<file path="config.mk">
export PLATFORM = ihp-sg13g2
export DESIGN_NAME = bist_fail_log
export DESIGN_NICKNAME = d
export VERILOG_FILES = /design/src/rtl/bist_fail_log.sv
export SDC_FILE = /design/constraint.sdc
export NUM_CORES = 1
export LEC_CHECK = 0
export ABC_AREA = 1
export BUFFER_PORTS_ARGS = -buffer_cell sg13g2_buf_2
export CAP_MARGIN = 10
export CORE_UTILIZATION = 50
export CTS_BUF_LIST = sg13g2_buf_4
export DETAILED_ROUTE_END_ITERATION = 12
export PLACE_DENSITY = 0.71
export SETUP_SLACK_MARGIN = 0.4
export SYNTH_ARGS = -nofsm -noshare
export SYNTH_HDL_FRONTEND = slang
export SYNTH_SLANG_ARGS = --single-unit
export TNS_END_PERCENT = 1
</file>
<file path="constraint.sdc">
create_clock -name clk -period 3.9 [get_ports clk]
set_input_delay 0.78 -clock clk [delete_from_list [all_inputs] [get_ports clk]]
set_output_delay 0.78 -clock clk [all_outputs]
set_load 0.1 [all_outputs]
</file>
<file path="src/rtl/bist_fail_log.sv">
// BIST failure logger: captures read-phase compare mismatches into a small FIFO of {addr, exp, syndrome}.
// Optional: define BIST_FAIL_LOG_COUNT_EN to add a saturating 16-bit fail_count output.
module bist_fail_log #(
  parameter int unsigned ADDR_W = 6,
  parameter int unsigned DATA_W = 8,
  parameter int unsigned DEPTH  = 4
) (
  input  logic              clk,
  input  logic              rst,
  input  logic              bist_active,
  input  logic              clr,
  input  logic              cmp_valid,
  input  logic [ADDR_W-1:0] cmp_addr,
  input  logic [DATA_W-1:0] cmp_exp,
  input  logic [DATA_W-1:0] cmp_act,
  input  logic              log_ready,
  output logic              log_valid,
  output logic [ADDR_W-1:0] log_addr,
  output logic [DATA_W-1:0] log_exp,
  output logic [DATA_W-1:0] log_syn,
  output logic              full,
  output logic              empty,
  output logic              overflow,
`ifdef BIST_FAIL_LOG_COUNT_EN
  output logic [15:0]       fail_count,
`endif
  output logic              busy
);

  localparam int unsigned PTR_W = $clog2(DEPTH);
  localparam int unsigned REC_W = ADDR_W + 2 * DATA_W;

  typedef enum logic [1:0] {IDLE, CAPTURE, DRAIN} state_t;

  state_t             state, state_nxt;
  logic [PTR_W-1:0]   wr_ptr, rd_ptr;
  logic [PTR_W:0]     count, count_nxt;
  logic [REC_W-1:0]   mem [DEPTH];
  logic [REC_W-1:0]   rec_in;
  logic               mismatch, push, pop, drop;

  assign full      = (count == (PTR_W+1)'(DEPTH));
  assign empty     = (count == '0);
  assign log_valid = !empty;
  assign busy      = (state != IDLE);

  assign {log_addr, log_exp, log_syn} = mem[rd_ptr];
  assign rec_in = {cmp_addr, cmp_exp, cmp_exp ^ cmp_act};

  // A pop on the same edge frees the slot, so a full FIFO still accepts the push.
  assign mismatch = (state == CAPTURE) && cmp_valid && (cmp_exp != cmp_act);
  assign pop      = log_valid && log_ready;
  assign push     = mismatch && (!full || pop);
  assign drop     = mismatch && full && !pop;

  always_comb begin
    count_nxt = count;
    if (push && !pop)
      count_nxt = count + 1'b1;
    else if (pop && !push)
      count_nxt = count - 1'b1;
  end

  always_comb begin
    state_nxt = state;
    if (clr) begin
      state_nxt = IDLE;
    end else begin
      case (state)
        IDLE:    if (bist_active) state_nxt = CAPTURE;
        CAPTURE: if (!bist_active) state_nxt = empty ? IDLE : DRAIN;
        DRAIN: begin
          if (bist_active)
            state_nxt = CAPTURE;
          else if (count_nxt == '0)
            state_nxt = IDLE;
        end
        default: state_nxt = IDLE;
      endcase
    end
  end

  always_ff @(posedge clk or posedge rst) begin
    if (rst)
      state <= IDLE;
    else
      state <= state_nxt;
  end

  always_ff @(posedge clk or posedge rst) begin
    if (rst) begin
      wr_ptr   <= '0;
      rd_ptr   <= '0;
      count    <= '0;
      overflow <= 1'b0;
    end else if (clr) begin
      wr_ptr   <= '0;
      rd_ptr   <= '0;
      count    <= '0;
      overflow <= 1'b0;
    end else begin
      if (push) wr_ptr <= wr_ptr + 1'b1;
      if (pop)  rd_ptr <= rd_ptr + 1'b1;
      count <= count_nxt;
      if (drop) overflow <= 1'b1;
    end
  end

  always_ff @(posedge clk or posedge rst) begin
    if (rst) begin
      for (int unsigned i = 0; i < DEPTH; i++)
        mem[i] <= '0;
    end else if (!clr && push) begin
      mem[wr_ptr] <= rec_in;
    end
  end

`ifdef BIST_FAIL_LOG_COUNT_EN
  always_ff @(posedge clk or posedge rst) begin
    if (rst)
      fail_count <= '0;
    else if (clr)
      fail_count <= '0;
    else if (mismatch && (fail_count != '1))
      fail_count <= fail_count + 16'd1;
  end
`endif

endmodule

</file>
Yosys cells after proc, flatten, opt, wreduce, memory -nomap -nowiden
Cells that the tools add are included.
Operators by class
  add/sub/neg operators: 4
  $lt $le $gt $ge: 3
  equal/unequal tests: 7
  multiplexer cells: 22
  bitwise logic cells: 3
  reduce and logical (&&, ||, !) cells: 24
Operator list (number)
  88-bit bitwise mux: 1
  22-bit 2-to-1 mux: 3
  22-bit binary-select mux with 2-bit select: 1
  22-bit demux with 2-bit select: 1
  2-bit 2-to-1 mux: 10
  1-bit logical AND: 10
  3-bit 2-to-1 mux: 3
  8-bit != test: 1
  2-bit nonzero test: 4
  8-bit bitwise XOR: 1
  3-bit greater-or-equal comparator, second input constant: 2
  3-bit zero test: 2
  3-bit != test, second input constant: 2
  2-bit inverter with 3-bit output: 2
  2-bit one-hot mux with 3 select lines: 1
  1-bit zero test: 5
  2-bit by 1-bit adder with 2-bit output, second input constant: 2
  4-bit != test, second input constant: 1
  3-bit by 1-bit adder with 3-bit output, second input constant: 1
  3-bit == test, second input constant: 1
  3-bit by 1-bit < comparator with 1-bit output, second input constant: 1
  3-bit AND reduction: 1
  3-bit by 1-bit subtractor with 3-bit output, second input constant: 1
  2-bit by 1-bit == test with 1-bit output, second input constant: 1
  other kinds (4): 5
Word-level totals
  flip-flop bits (word level): 98
  input port bits: 28
  output and inout bits: 27
  logic and storage cells: 72

Logic depth before layout (Yosys ltp)
Gate-level depths: netlist of the first run.
  depth in word-level cells: 14
  mapped depth: 15
  mapped depth without buffers: 14

Worst setup path after synthesis of the first run
OpenSTA, ideal clock, no wires.
  path type: reg2out
  start point: register rd_ptr[0]
  end point: output port log_exp[0]
  data arrival time: 1.342 ns
  data required time: 3.120 ns
  setup slack: 1.778 ns
  stages on the path, launching flop included: 7
  buffers on the path: 3
  cell sequence: dfrbpq_1 buf_1 inv_1 buf_1 buf_1 nand2_1 a22oi_1
Between the ends
  longest elaborated chain between the ends: 4
RTL lines
  start: declaration: RTL line 36  | logic [PTR_W-1:0] wr_ptr, rd_ptr;
  start signal: assignment: RTL line 103  | if (pop) rd_ptr <= rd_ptr + 1'b1;
  2-bit inverter with 3-bit output (not written as such): RTL line 47  | assign {log_addr, log_exp, log_syn} = mem[rd_ptr];
  22-bit binary-select mux with 2-bit select: RTL line 47
  22-bit 2-to-1 mux (not written as such) (2 in series): RTL line 47
  end: declaration: RTL line 19  | output logic [DATA_W-1:0] log_exp,
No other way between the ends. The select of a mux whose other input is x is not followed.

Worst setup path after layout of the first run
  start point: input port cmp_exp[3]
  end point: register mem[31] in the netlist's numbering
Between the ends
  longest elaborated chain between the ends: 4
RTL lines
  start: declaration: RTL line 14  | input logic [DATA_W-1:0] cmp_exp,
  8-bit != test: RTL line 51  | assign mismatch = (state == CAPTURE) && cmp_valid && (cmp_exp != cmp_act);
  1-bit logical AND: RTL line 51
  1-bit logical AND: RTL line 53  | assign push = mismatch && (!full || pop);
  1-bit logical AND: RTL line 113  | end else if (!clr && push) begin
  end signal: indexed assignment: RTL line 114  | mem[wr_ptr] <= rec_in;
  end: declaration: RTL line 38  | logic [REC_W-1:0] mem [DEPTH];
No other way between the ends.
A chain may end at the register's enable or synchronous reset.

==> reports/summary.md, run 1 <==
Floorplan
* **floorplan core area** 0.0171 mm2
* **well tap count** 0
* **floorplan row count** 34
* **floorplan die width** 168 um
* **starting utilization of the core area** 52.0%
* **total I/O pin count** 55
* **die footprint** 0.0283 mm2
* **die boundary height** 168 um

STA
* **final count of pins violating max slew** 0
* **RSZ-0062 raised after global routing** false
* **number of max-fanout violations in the final report** 1
* **Least-Margin Pin Slew** 0.279 ns
* **post-route clock period utilization** 60.3%
* **Fin Setup TNS** 0 ns
* **FMAX** 0.425 GHz
* **number of failing hold endpoints at the final stage** 0
* **setup violators final** 0
* **max-slew headroom at the worst pin** 88.9%
* **Setup Skew** 0.00524 ns
* **post-layout min period** 2.35 ns

Synth
* **cells after synthesis** 526
* **post-synthesis net count** 554
* **Synth area leader** dfrbpq_1
* **post-synthesis sequential area ratio** 54.0%
* **number of distinct library cells after synthesis** 22
* **total number of yosys warnings** 1
* **most instantiated cells after synthesis** nand2_1 (101), dfrbpq_1 (98), a21oi_1 (93)
* **library cell with the highest instance count after synthesis** nand2_1
* **most area-consuming cells after synthesis** dfrbpq_1 (54%), a21oi_1 (9.5%), nand2_1 (8.2%)
* **portion of synthesized cell area occupied by the leading cell type** 54.0%
* **flip-flop and latch count after synthesis** 98
* **netlist area before placement** 0.00889 mm2
* **average cell area after synthesis** 16.9 um2
* **leading register cell type out of synthesis** dfrbpq_1

Detailed routing
* **Starting DRT DRC Count** 304
* **Routed WL per cell** 25.3 um
* **Post-route DRC** 0
* **detailed-routed wire length on Metal3** 7170 um
* **Antenna Nets Post-Route** 0
* **via density per instance** 6.22
* **wl on Metal2** 8480 um
* **router iterations before antenna repair** 4
* **detailed-route via count** 3,934
* **routed wl Metal4** 325 um
* **sum of routed wire length over all layers** 16,000 um

Critical path
* **Top delay family on crit path** simple AND/OR/NAND/NOR gates
* **delay of the slowest cell on the worst path** 0.28 ns
* **data arrival time of the worst path** 2.51 ns
* **critical path required time** 4.06 ns
* **CP max FO** 8
* **crit path cell chain** buf_2 -> xnor2_1 -> nand2_1 -> nor2_2 -> a21oi_2 -> nand4_1 -> nor2_1 -> buf_1 -> buf_1 -> buf_1 -> nor2_1 -> a21oi_1
* **critical-path cell with the highest stage delay** nor2_1
* **Buf/Inv on CP** 4
* **nature of the critical path endpoint** flop
* **Most common cell on crit path** buf_1
* **Setup crit start kind** input pin
* **Setup Crit Path Kind** input pin to flop

GRT
* **vias in the first global route** 3,994
* **initial antenna violation count** 0
* **global-route wire length before repair** 25,700 um
* **global-route congestion overflow total** 0
* **maximum number of pins on one net before global-route repair** 17
* **overall fraction of global-route tracks in use** 7.84%

Worst hold path
* **worst min-delay path class** flop to flop

Flow run
* **max_cap viols** 0

Clock network
* **# H-tree levels** 4
* **Post CTS Setup Buffer Count** 0
* **post-cts repair resize count** 0
* **total clock buffers created by CTS** 17
* **number of clock sinks** 98
* **clock network latency to the later pin of the worst-skew pair** 0.29 ns
* **Longest Clk Path Bufs** 2
* **Post-CTS Hold Buffers** 0
* **Root Buffer Master** buf_4
* **Clock transition at path regs** 0.05 ns
* **TritonCTS clock tree** done

Place
* **last weighted congestion value of the routability-driven placer** 0.505
* **final HPWL from detailed placement** 12,400 um
* **number of port buffers** 54
* **Area after DPL** 0.00901 mm2

Status
* **result of the run** complete, but fails checks
* **violated checks** max-fanout violations

Final layout
* **area delta synth->final** 4.96%
* **NumNets Final** 648
* **final instance area** 0.00933 mm2
* **# diodes** 0
* **ratio of cells with drive above 1 in the final layout** 13.8%

Power and ir drop
* **total power** 0.00280 W
* **power density relative to cell area** 300 mW/mm2
* **Peak supply drop** 2600 uV
* **leakage power figure** 525 nW

==> through the flow <==
stage               instances  hold WS, ns  setup WS, ns  util [%]
CTS                       632        0.297          1.51      54.6
finish                    632        0.295          1.55      54.6
global route              632        0.312          1.37      54.6
floorplan                 526        0.267          1.22         -
detailed placement        601        0.282          1.26      52.7
global placement          601        0.279          1.37      52.7
==> report_power, final <==
part           switching [W]  internal, W  total [W]
clock               0.000226     0.000170   0.000396
sequential         0.0000535      0.00154    0.00159
combinational       0.000635     0.000176   0.000811
total               0.000914      0.00188    0.00280
==> flip-flops by register name, indices dropped and copies added (netlist names) <==
name	count
count	3
mem	88
overflow	1
rd_ptr	2
state	2
wr_ptr	2
==> path summary, 6_finish.rpt <==
kind	from	endpoint	slack, ns	cells past startpoint
setup / recovery	cmp_exp[3]	mem[31]	1.55	12
hold / removal	mem[16]	mem[16]	0.30	2
setup reg to reg	state[1]	mem[31]	1.94	10
hold reg to reg	mem[16]	mem[16]	0.30	2
max in group asynchronous	rst	mem[74]	2.16	6
min in group asynchronous	rst	mem[59]	0.84	2
==> routing by layer <==
metal	global-route usage, %	up-vias	share of wire, %
Metal1	-	2035	-
Metal5	0	-	0.063
Metal2	19.5	1820	53
Metal3	12.6	73	45
Metal4	0	6	2.0
==> cell usage in the layout, fill, tap and decap left out <==
cell	instances
nand3_1	9
nor2b_1	1
o21ai_1	49
buf_1	58
a22oi_1	22
a21oi_2	1
dfrbpq_1	98
nand2b_1	1
inv_2	1
nand2_2	9
buf_2	54
nor2_1	51
nand4_1	6
xnor2_1	9
buf_4	17
nor3_1	3
nor2_2	4
a21oi_1	93
inv_1	44
nand2b_2	1
nand2_1	101
==> cell families after synthesis <==
group	share of synthesized area, %
AND/OR/NAND/NOR	16.3
AO/OA/AOI/OAI	17.3
flip-flops	54.0
buffers and inverters	10.8
XOR/XNOR	1.47
==> layout make-up <==
cell class	count	area, um2
inverters	31	171
fillers	959	7760
clock buffers	17	247
flip-flops and latches	98	4800
multi-input cells	360	3120
repair buffers	112	911
clock inverters	14	76.2
==> worst min-delay path, stage by stage, from the launching register on <==
cell      delay (ns)
dfrbpq_1        0.19
nand2_1         0.04
o21ai_1         0.04
No activity file was read; power rests on OpenSTA's default activity.
==> run 2: changes to the inputs <==
--- a/config.mk
+++ b/config.mk
@@ -11,7 +11,7 @@
 export CORE_UTILIZATION = 50
 export CTS_BUF_LIST = sg13g2_buf_4
 export DETAILED_ROUTE_END_ITERATION = 12
-export PLACE_DENSITY = 0.71
+export PLACE_DENSITY = 0.74
 export SETUP_SLACK_MARGIN = 0.4
 export SYNTH_ARGS = -nofsm -noshare
 export SYNTH_HDL_FRONTEND = slang
==> constraint.sdc (replaced) <==
create_clock -name clk -period 1.91 [get_ports clk]
set_input_delay 0.382 -clock clk [delete_from_list [all_inputs] [get_ports clk]]
set_output_delay 0.382 -clock clk [all_outputs]
set_load 0.1 [all_outputs]
==> reports/summary.md, run 2 (synthesized netlist as in run 1, its figures left out) <==
Status
* **result of the run** complete, but fails checks
* **violated checks** max-fanout violations

Detailed routing
* **router iterations before antenna repair** 4, unchanged
* **Antenna Nets Post-Route** 0, unchanged
* **Routed WL per cell** 25.9 um, +2.4%
* **Post-route DRC** 0, unchanged
* **via density per instance** 6.17, -0.90%
* **detailed-route via count** 4,096, +4.1%
* **sum of routed wire length over all layers** 17,200 um, +7.6%
* **Starting DRT DRC Count** 256, -16%

Clock network
* **Root Buffer Master** buf_4
* **Post-CTS Hold Buffers** 0, unchanged
* **Clock transition at path regs** 0.05 ns, about the same
* **clock network latency to the later pin of the worst-skew pair** 0.30 ns, about the same
* **total clock buffers created by CTS** 17, unchanged
* **number of clock sinks** 98, unchanged
* **TritonCTS clock tree** done
* **Longest Clk Path Bufs** 2, unchanged
* **# H-tree levels** 4, unchanged

Floorplan
* **well tap count** 0, unchanged
* **floorplan die width** 168 um, unchanged
* **floorplan core area** 0.0171 mm2, unchanged
* **die boundary height** 168 um, unchanged
* **floorplan row count** 34, unchanged
* **starting utilization of the core area** 52.0%, unchanged
* **total I/O pin count** 55, unchanged
* **die footprint** 0.0283 mm2, unchanged

Power and ir drop
* **Peak supply drop** 4180 uV, +61%
* **power density relative to cell area** 606 mW/mm2, +100%
* **leakage power figure** 492 nW, -6.2%

Final layout
* **register with the most flip-flops** mem
* **# diodes** 0, unchanged
* **Largest register FFs** 88, unchanged
* **area delta synth->final** 16.4%
* **most common cell after layout, fill and taps aside** nand2_1
* **leading cell types in the layout, fill and taps excluded** nand2_1 (98), dfrbpq_1 (96), a21oi_1 (86)
* **NumNets Final** 680, +4.9%
* **largest registers ranked by flip-flop count** mem (88), count (3)
* **post-layout utilization of the core** 60.6%, +6.0 points
* **ratio of cells with drive above 1 in the final layout** 20.9%, +7.2 points

STA
* **post-layout min period** 1.57 ns
* **RSZ-0062 raised after global routing** true
* **Least-Margin Pin Slew** 0.273 ns, -0.00629 ns
* **post-route clock period utilization** 82.1%
* **setup violators final** 0, unchanged
* **number of max-fanout violations in the final report** 1, unchanged
* **Setup Skew** 0.00555 ns, +0.000309 ns
* **FMAX** 0.638 GHz
* **Fin Setup TNS** 0 ns, unchanged
* **final count of pins violating max slew** 0, unchanged
* **number of failing hold endpoints at the final stage** 0, unchanged
* **max-slew headroom at the worst pin** 89.1%, +0.25 points

Place
* **final HPWL from detailed placement** 12,600 um, +2.3%
* **last weighted congestion value of the routability-driven placer** 0.510, +0.87%
* **number of port buffers** 54, unchanged

Critical path
* **CP max FO** 6, -2
* **crit path cell chain** buf_8 -> buf_16 -> a21oi_2 -> a22oi_1 -> buf_16
* **data arrival time of the worst path** 1.19 ns, -1.32 ns
* **Most common cell on crit path** buf_16
* **Setup Crit Path Kind** flop to output port
* **critical-path cell with the highest stage delay** dfrbpq_2
* **Top delay family on crit path** buffers and inverters
* **critical path required time** 1.53 ns, -2.53 ns
* **Buf/Inv on CP** 3, -1
* **nature of the critical path endpoint** output port
* **Setup crit start kind** flop
* **delay of the slowest cell on the worst path** 0.26 ns, -0.02 ns

GRT
* **global-route congestion overflow total** 0, unchanged
* **maximum number of pins on one net before global-route repair** 17, unchanged
* **vias in the first global route** 4,274, +7.0%
* **overall fraction of global-route tracks in use** 8.44%, +0.60 points
* **global-route wire length before repair** 27,500 um, +6.9%
* **initial antenna violation count** 0, unchanged

Worst hold path
* **worst min-delay path class** input pin to flop

Flow run
* **max_cap viols** 0, unchanged

run 2: cell count changes in the layout (fill, tap and decap cells not counted), sizes merged:
cell,before,now
buf,129,161
run 2: through the flow:
stage,total power (W),cell area [um2],hold slack [ns],instances,setup WS (ns)
after detailed placement,0.00527,9460,0.282,619,0.0985
final,0.00628,10300,0.272,664,0.342
after floorplan,0.00458,8890,0.267,526,0.105
after global placement,0.00525,9460,0.278,619,0.172
after CTS,0.00620,10100,0.260,656,0.317
after global routing,0.00651,10300,0.240,664,0.240
run 2: final timing paths:
kind / start / cells past startpoint / end / slack [ns]
max: rd_ptr[0] / 5 / log_syn[4] / 0.34
min: clr / 2 / overflow / 0.27
max reg2reg: state[1] / 9 / mem[80] / 0.44
min reg2reg: mem[3] / 2 / mem[3] / 0.29
max in group asynchronous: rst / 4 / mem[22] / 1.05
min in group asynchronous: rst / 2 / mem[81] / 0.35
run 2: what timing repair did:
action | in CTS | in global routing
setup endpoints to repair | 23 | 101
setup buffers | 6 | 8
gates cloned | 0 | 0
resized for setup | 48 | 32
pin swaps | 5 | 10
run 2: layer usage:
layer   GRT usage [%]  wire length, um
Metal2           21.5             9150
Metal3           13.0             7460
Metal4          0.273              592
Metal5              0                0
run 2: power breakdown:
part           total [W]  internal [W]  switching, W
Combinational    0.00220      0.000819       0.00139
Sequential       0.00326       0.00314      0.000118
Clock           0.000811      0.000348      0.000463
Total            0.00628       0.00431       0.00197
run 2: cell type report:
| type | instances | area [um2] |
|---|---|---|
| fill | 877 | 6740 |
| sequential | 98 | 4800 |
| multi-input combinational | 360 | 3170 |
| timing repair buffer | 144 | 1860 |
| clock buffer | 17 | 247 |
| inverter | 31 | 183 |
| clock inverter | 14 | 76.2 |
run 2: worst register-to-register path: stages (launching register included):
cell and delay, ns:
dfrbpq_1 0.18, inv_1 0.11, nand3_1 0.18, a21oi_2 0.16, nand4_1 0.15, nor2_1 0.10, buf_2 0.15, buf_1 0.19
nor2_1 0.07, a21oi_1 0.07
==> run 3: changes to the inputs <==
==> constraint.sdc (replaced) <==
create_clock -name clk -period 1.38 [get_ports clk]
set_input_delay 0.276 -clock clk [delete_from_list [all_inputs] [get_ports clk]]
set_output_delay 0.276 -clock clk [all_outputs]
set_load 0.1 [all_outputs]
==> reports/summary.md, run 3 (synthesized netlist as in run 1, its figures left out) <==
Status
* **result of the run** complete, but fails checks
* **violated checks** max-fanout violations, negative setup slack

STA
* **max-slew headroom at the worst pin** 89.0%, -0.14 points
* **post-layout min period** 1.44 ns
* **post-route clock period utilization** 104%
* **worst-case hold slack** 0.187 ns, -0.0853 ns
* **number of max-fanout violations in the final report** 1, unchanged
* **number of failing hold endpoints at the final stage** 0, unchanged
* **RSZ-0062 raised after global routing** true
* **FMAX** 0.695 GHz
* **setup ws final** -0.0584 ns, -0.400 ns
* **Least-Margin Pin Slew** 0.277 ns, +0.00345 ns
* **final count of pins violating max slew** 0, unchanged
* **Setup Skew** 0.00817 ns, +0.00262 ns
* **setup violators final** 18, +18

Final layout
* **FILL cells** 796, -9.2%
* **leading cell types in the layout, fill and taps excluded** nand2_1 (95), dfrbpq_1 (93), a21oi_1 (90)
* **area delta synth->final** 26.8%
* **NumNets Final** 683, +0.44%
* **most common cell after layout, fill and taps aside** nand2_1
* **post-layout utilization of the core** 66.0%, +5.4 points
* **Largest register FFs** 88, unchanged
* **final instance area** 0.0113 mm2, +8.9%
* **# diodes** 0, unchanged
* **largest registers ranked by flip-flop count** mem (88), count (3)
* **register with the most flip-flops** mem
* **Final Instance Count excl. Fillers** 667, +0.45%
* **ratio of cells with drive above 1 in the final layout** 25.2%, +4.3 points

GRT
* **global routing Metal3 resource utilization** 12.9%, -0.13 points
* **overall fraction of global-route tracks in use** 8.31%, -0.13 points
* **maximum number of pins on one net before global-route repair** 17, unchanged
* **GRT Metal2 Usage** 21.3%, -0.14 points
* **global-route Metal4 utilization** 0%, -0.27 points
* **peak-usage layer in the global routing report** Metal2
* **global-route wire length before repair** 27,100 um, -1.4%
* **initial antenna violation count** 0, unchanged
* **global-route congestion overflow total** 0, unchanged
* **vias in the first global route** 4,162, -2.6%

Detailed routing
* **Antenna Nets Post-Route** 0, unchanged
* **sum of routed wire length over all layers** 16,900 um, -1.8%
* **router iterations before antenna repair** 4, unchanged
* **routed wl Metal4** 596 um, +0.68%
* **wl on Metal2** 8990 um, -1.7%
* **detailed-route via count** 4,128, +0.78%
* **Post-route DRC** 0, unchanged
* **Routed WL per cell** 25.3 um, -2.2%
* **via density per instance** 6.19, +0.33%
* **detailed-routed wire length on Metal3** 7310 um, -2.1%
* **Starting DRT DRC Count** 246, -3.9%

Power and ir drop
* **leakage power figure** 467 nW, -5.2%
* **total power** 0.00942 W, +50%
* **Internal Power** 0.00657 W, +53%
* **Peak supply drop** 16,800 uV, +300%
* **power share of the sequential group** 47.9%, -4.0 points
* **switching part of the total power** 30.2%, -1.1 points
* **power density relative to cell area** 835 mW/mm2, +38%
* **share of power burned in the clock network** 12.0%, -0.9 points
* **relative contribution of combinational cells to total power** 40.1%, +5.0 points
* **Net Sw Power** 0.00284 W, +45%

Floorplan
* **well tap count** 0, unchanged
* **floorplan core area** 0.0171 mm2, unchanged
* **die boundary height** 168 um, unchanged
* **floorplan die width** 168 um, unchanged
* **die footprint** 0.0283 mm2, unchanged
* **floorplan row count** 34, unchanged
* **starting utilization of the core area** 52.0%, unchanged
* **total I/O pin count** 55, unchanged

Place
* **Area after DPL** 0.0104 mm2, +10%
* **number of port buffers** 54, unchanged
* **last weighted congestion value of the routability-driven placer** 0.495, -2.8%
* **final HPWL from detailed placement** 12,700 um, +0.47%
* **cell count after placement** 635, +2.6%

Clock network
* **TritonCTS clock tree** done
* **Post-CTS Hold Buffers** 0, unchanged
* **Longest Clk Path Bufs** 2, unchanged
* **clock network latency to the later pin of the worst-skew pair** 0.30 ns, about the same
* **Clock transition at path regs** 0.05 ns, about the same
* **total clock buffers created by CTS** 17, unchanged
* **number of clock sinks** 98, unchanged
* **# H-tree levels** 4, unchanged
* **Root Buffer Master** buf_4

Critical path
* **critical path required time** 1.10 ns, -0.43 ns
* **nature of the critical path endpoint** output port
* **CP max FO** 8, +2
* **Setup crit start kind** flop
* **Setup Crit Path Kind** flop to output port
* **data arrival time of the worst path** 1.16 ns, -0.03 ns

Worst hold path
* **worst min-delay path class** input pin to flop

Flow run
* **max_cap viols** 0, unchanged

==> run 3: per-stage QoR <==
| stage | setup slack, ns | TNS [ns] |
|---|---|---|
| 2_1_floorplan | -0.248 | -6.22 |
| 3_3_place_gp | -0.0550 | -2.30 |
| 3_5_place_dp | -0.121 | -7.47 |
| 4_1_cts | -0.0832 | -1.23 |
| 5_1_grt | -0.152 | -4.69 |
| 6_report | -0.0584 | -0.494 |
==> run 3: path summary, 6_finish.rpt <==
path | startpoint | end | slack (ns) | cells after the start
max | rd_ptr[0] | log_syn[5] | -0.06 | 5
min | bist_active | state[0] | 0.19 | 3
max reg2reg | state[1] | mem[74] | 0.04 | 9
min reg2reg | mem[0] | mem[0] | 0.29 | 2
max in group asynchronous | rst | mem[5] | 0.69 | 4
min in group asynchronous | rst | mem[81] | 0.31 | 3
==> run 3: metal layers <==
metal | part of all wire, % | vias up
Metal5 | 0 | -
Metal4 | 3.5 | 0
Metal3 | 43 | 95
Metal2 | 53 | 1925
Metal1 | - | 2108
==> run 3: area by class of cell <==
cell class                 instances  area, um2  area share [%]
multi-input combinational        360       3190            28.3
inverter                          31        203            1.80
timing repair buffer             147       2750            24.4
clock buffer                      17        247            2.19
clock inverter                    14       76.2           0.676
sequential                        98       4810            42.7
==> run 3: critical path: stages, from the launching register on <==
cell,delay (ns)
dfrbpq_2,0.23
buf_8,0.11
buf_16,0.08
a21oi_1,0.05
a22oi_1,0.24
buf_16,0.16
==> run 3: power by group through the flow <==
| stage | clock, W | sequential, W | combinational [W] |
|---|---|---|---|
| floorplan | 0 | 0.00449 | 0.00185 |
| global placement | 0 | 0.00454 | 0.00349 |
| detailed placement | 0 | 0.00455 | 0.00353 |
| CTS | 0.00114 | 0.00450 | 0.00368 |
| global route | 0.00125 | 0.00453 | 0.00396 |
| finish | 0.00113 | 0.00451 | 0.00378 |
==> run 3: timing repair <==
action / CTS / global route
setup buffers: 0 / 1
setup endpoints to repair: 121 / 123
resized for setup: 60 / 28
pin swaps: 21 / 29
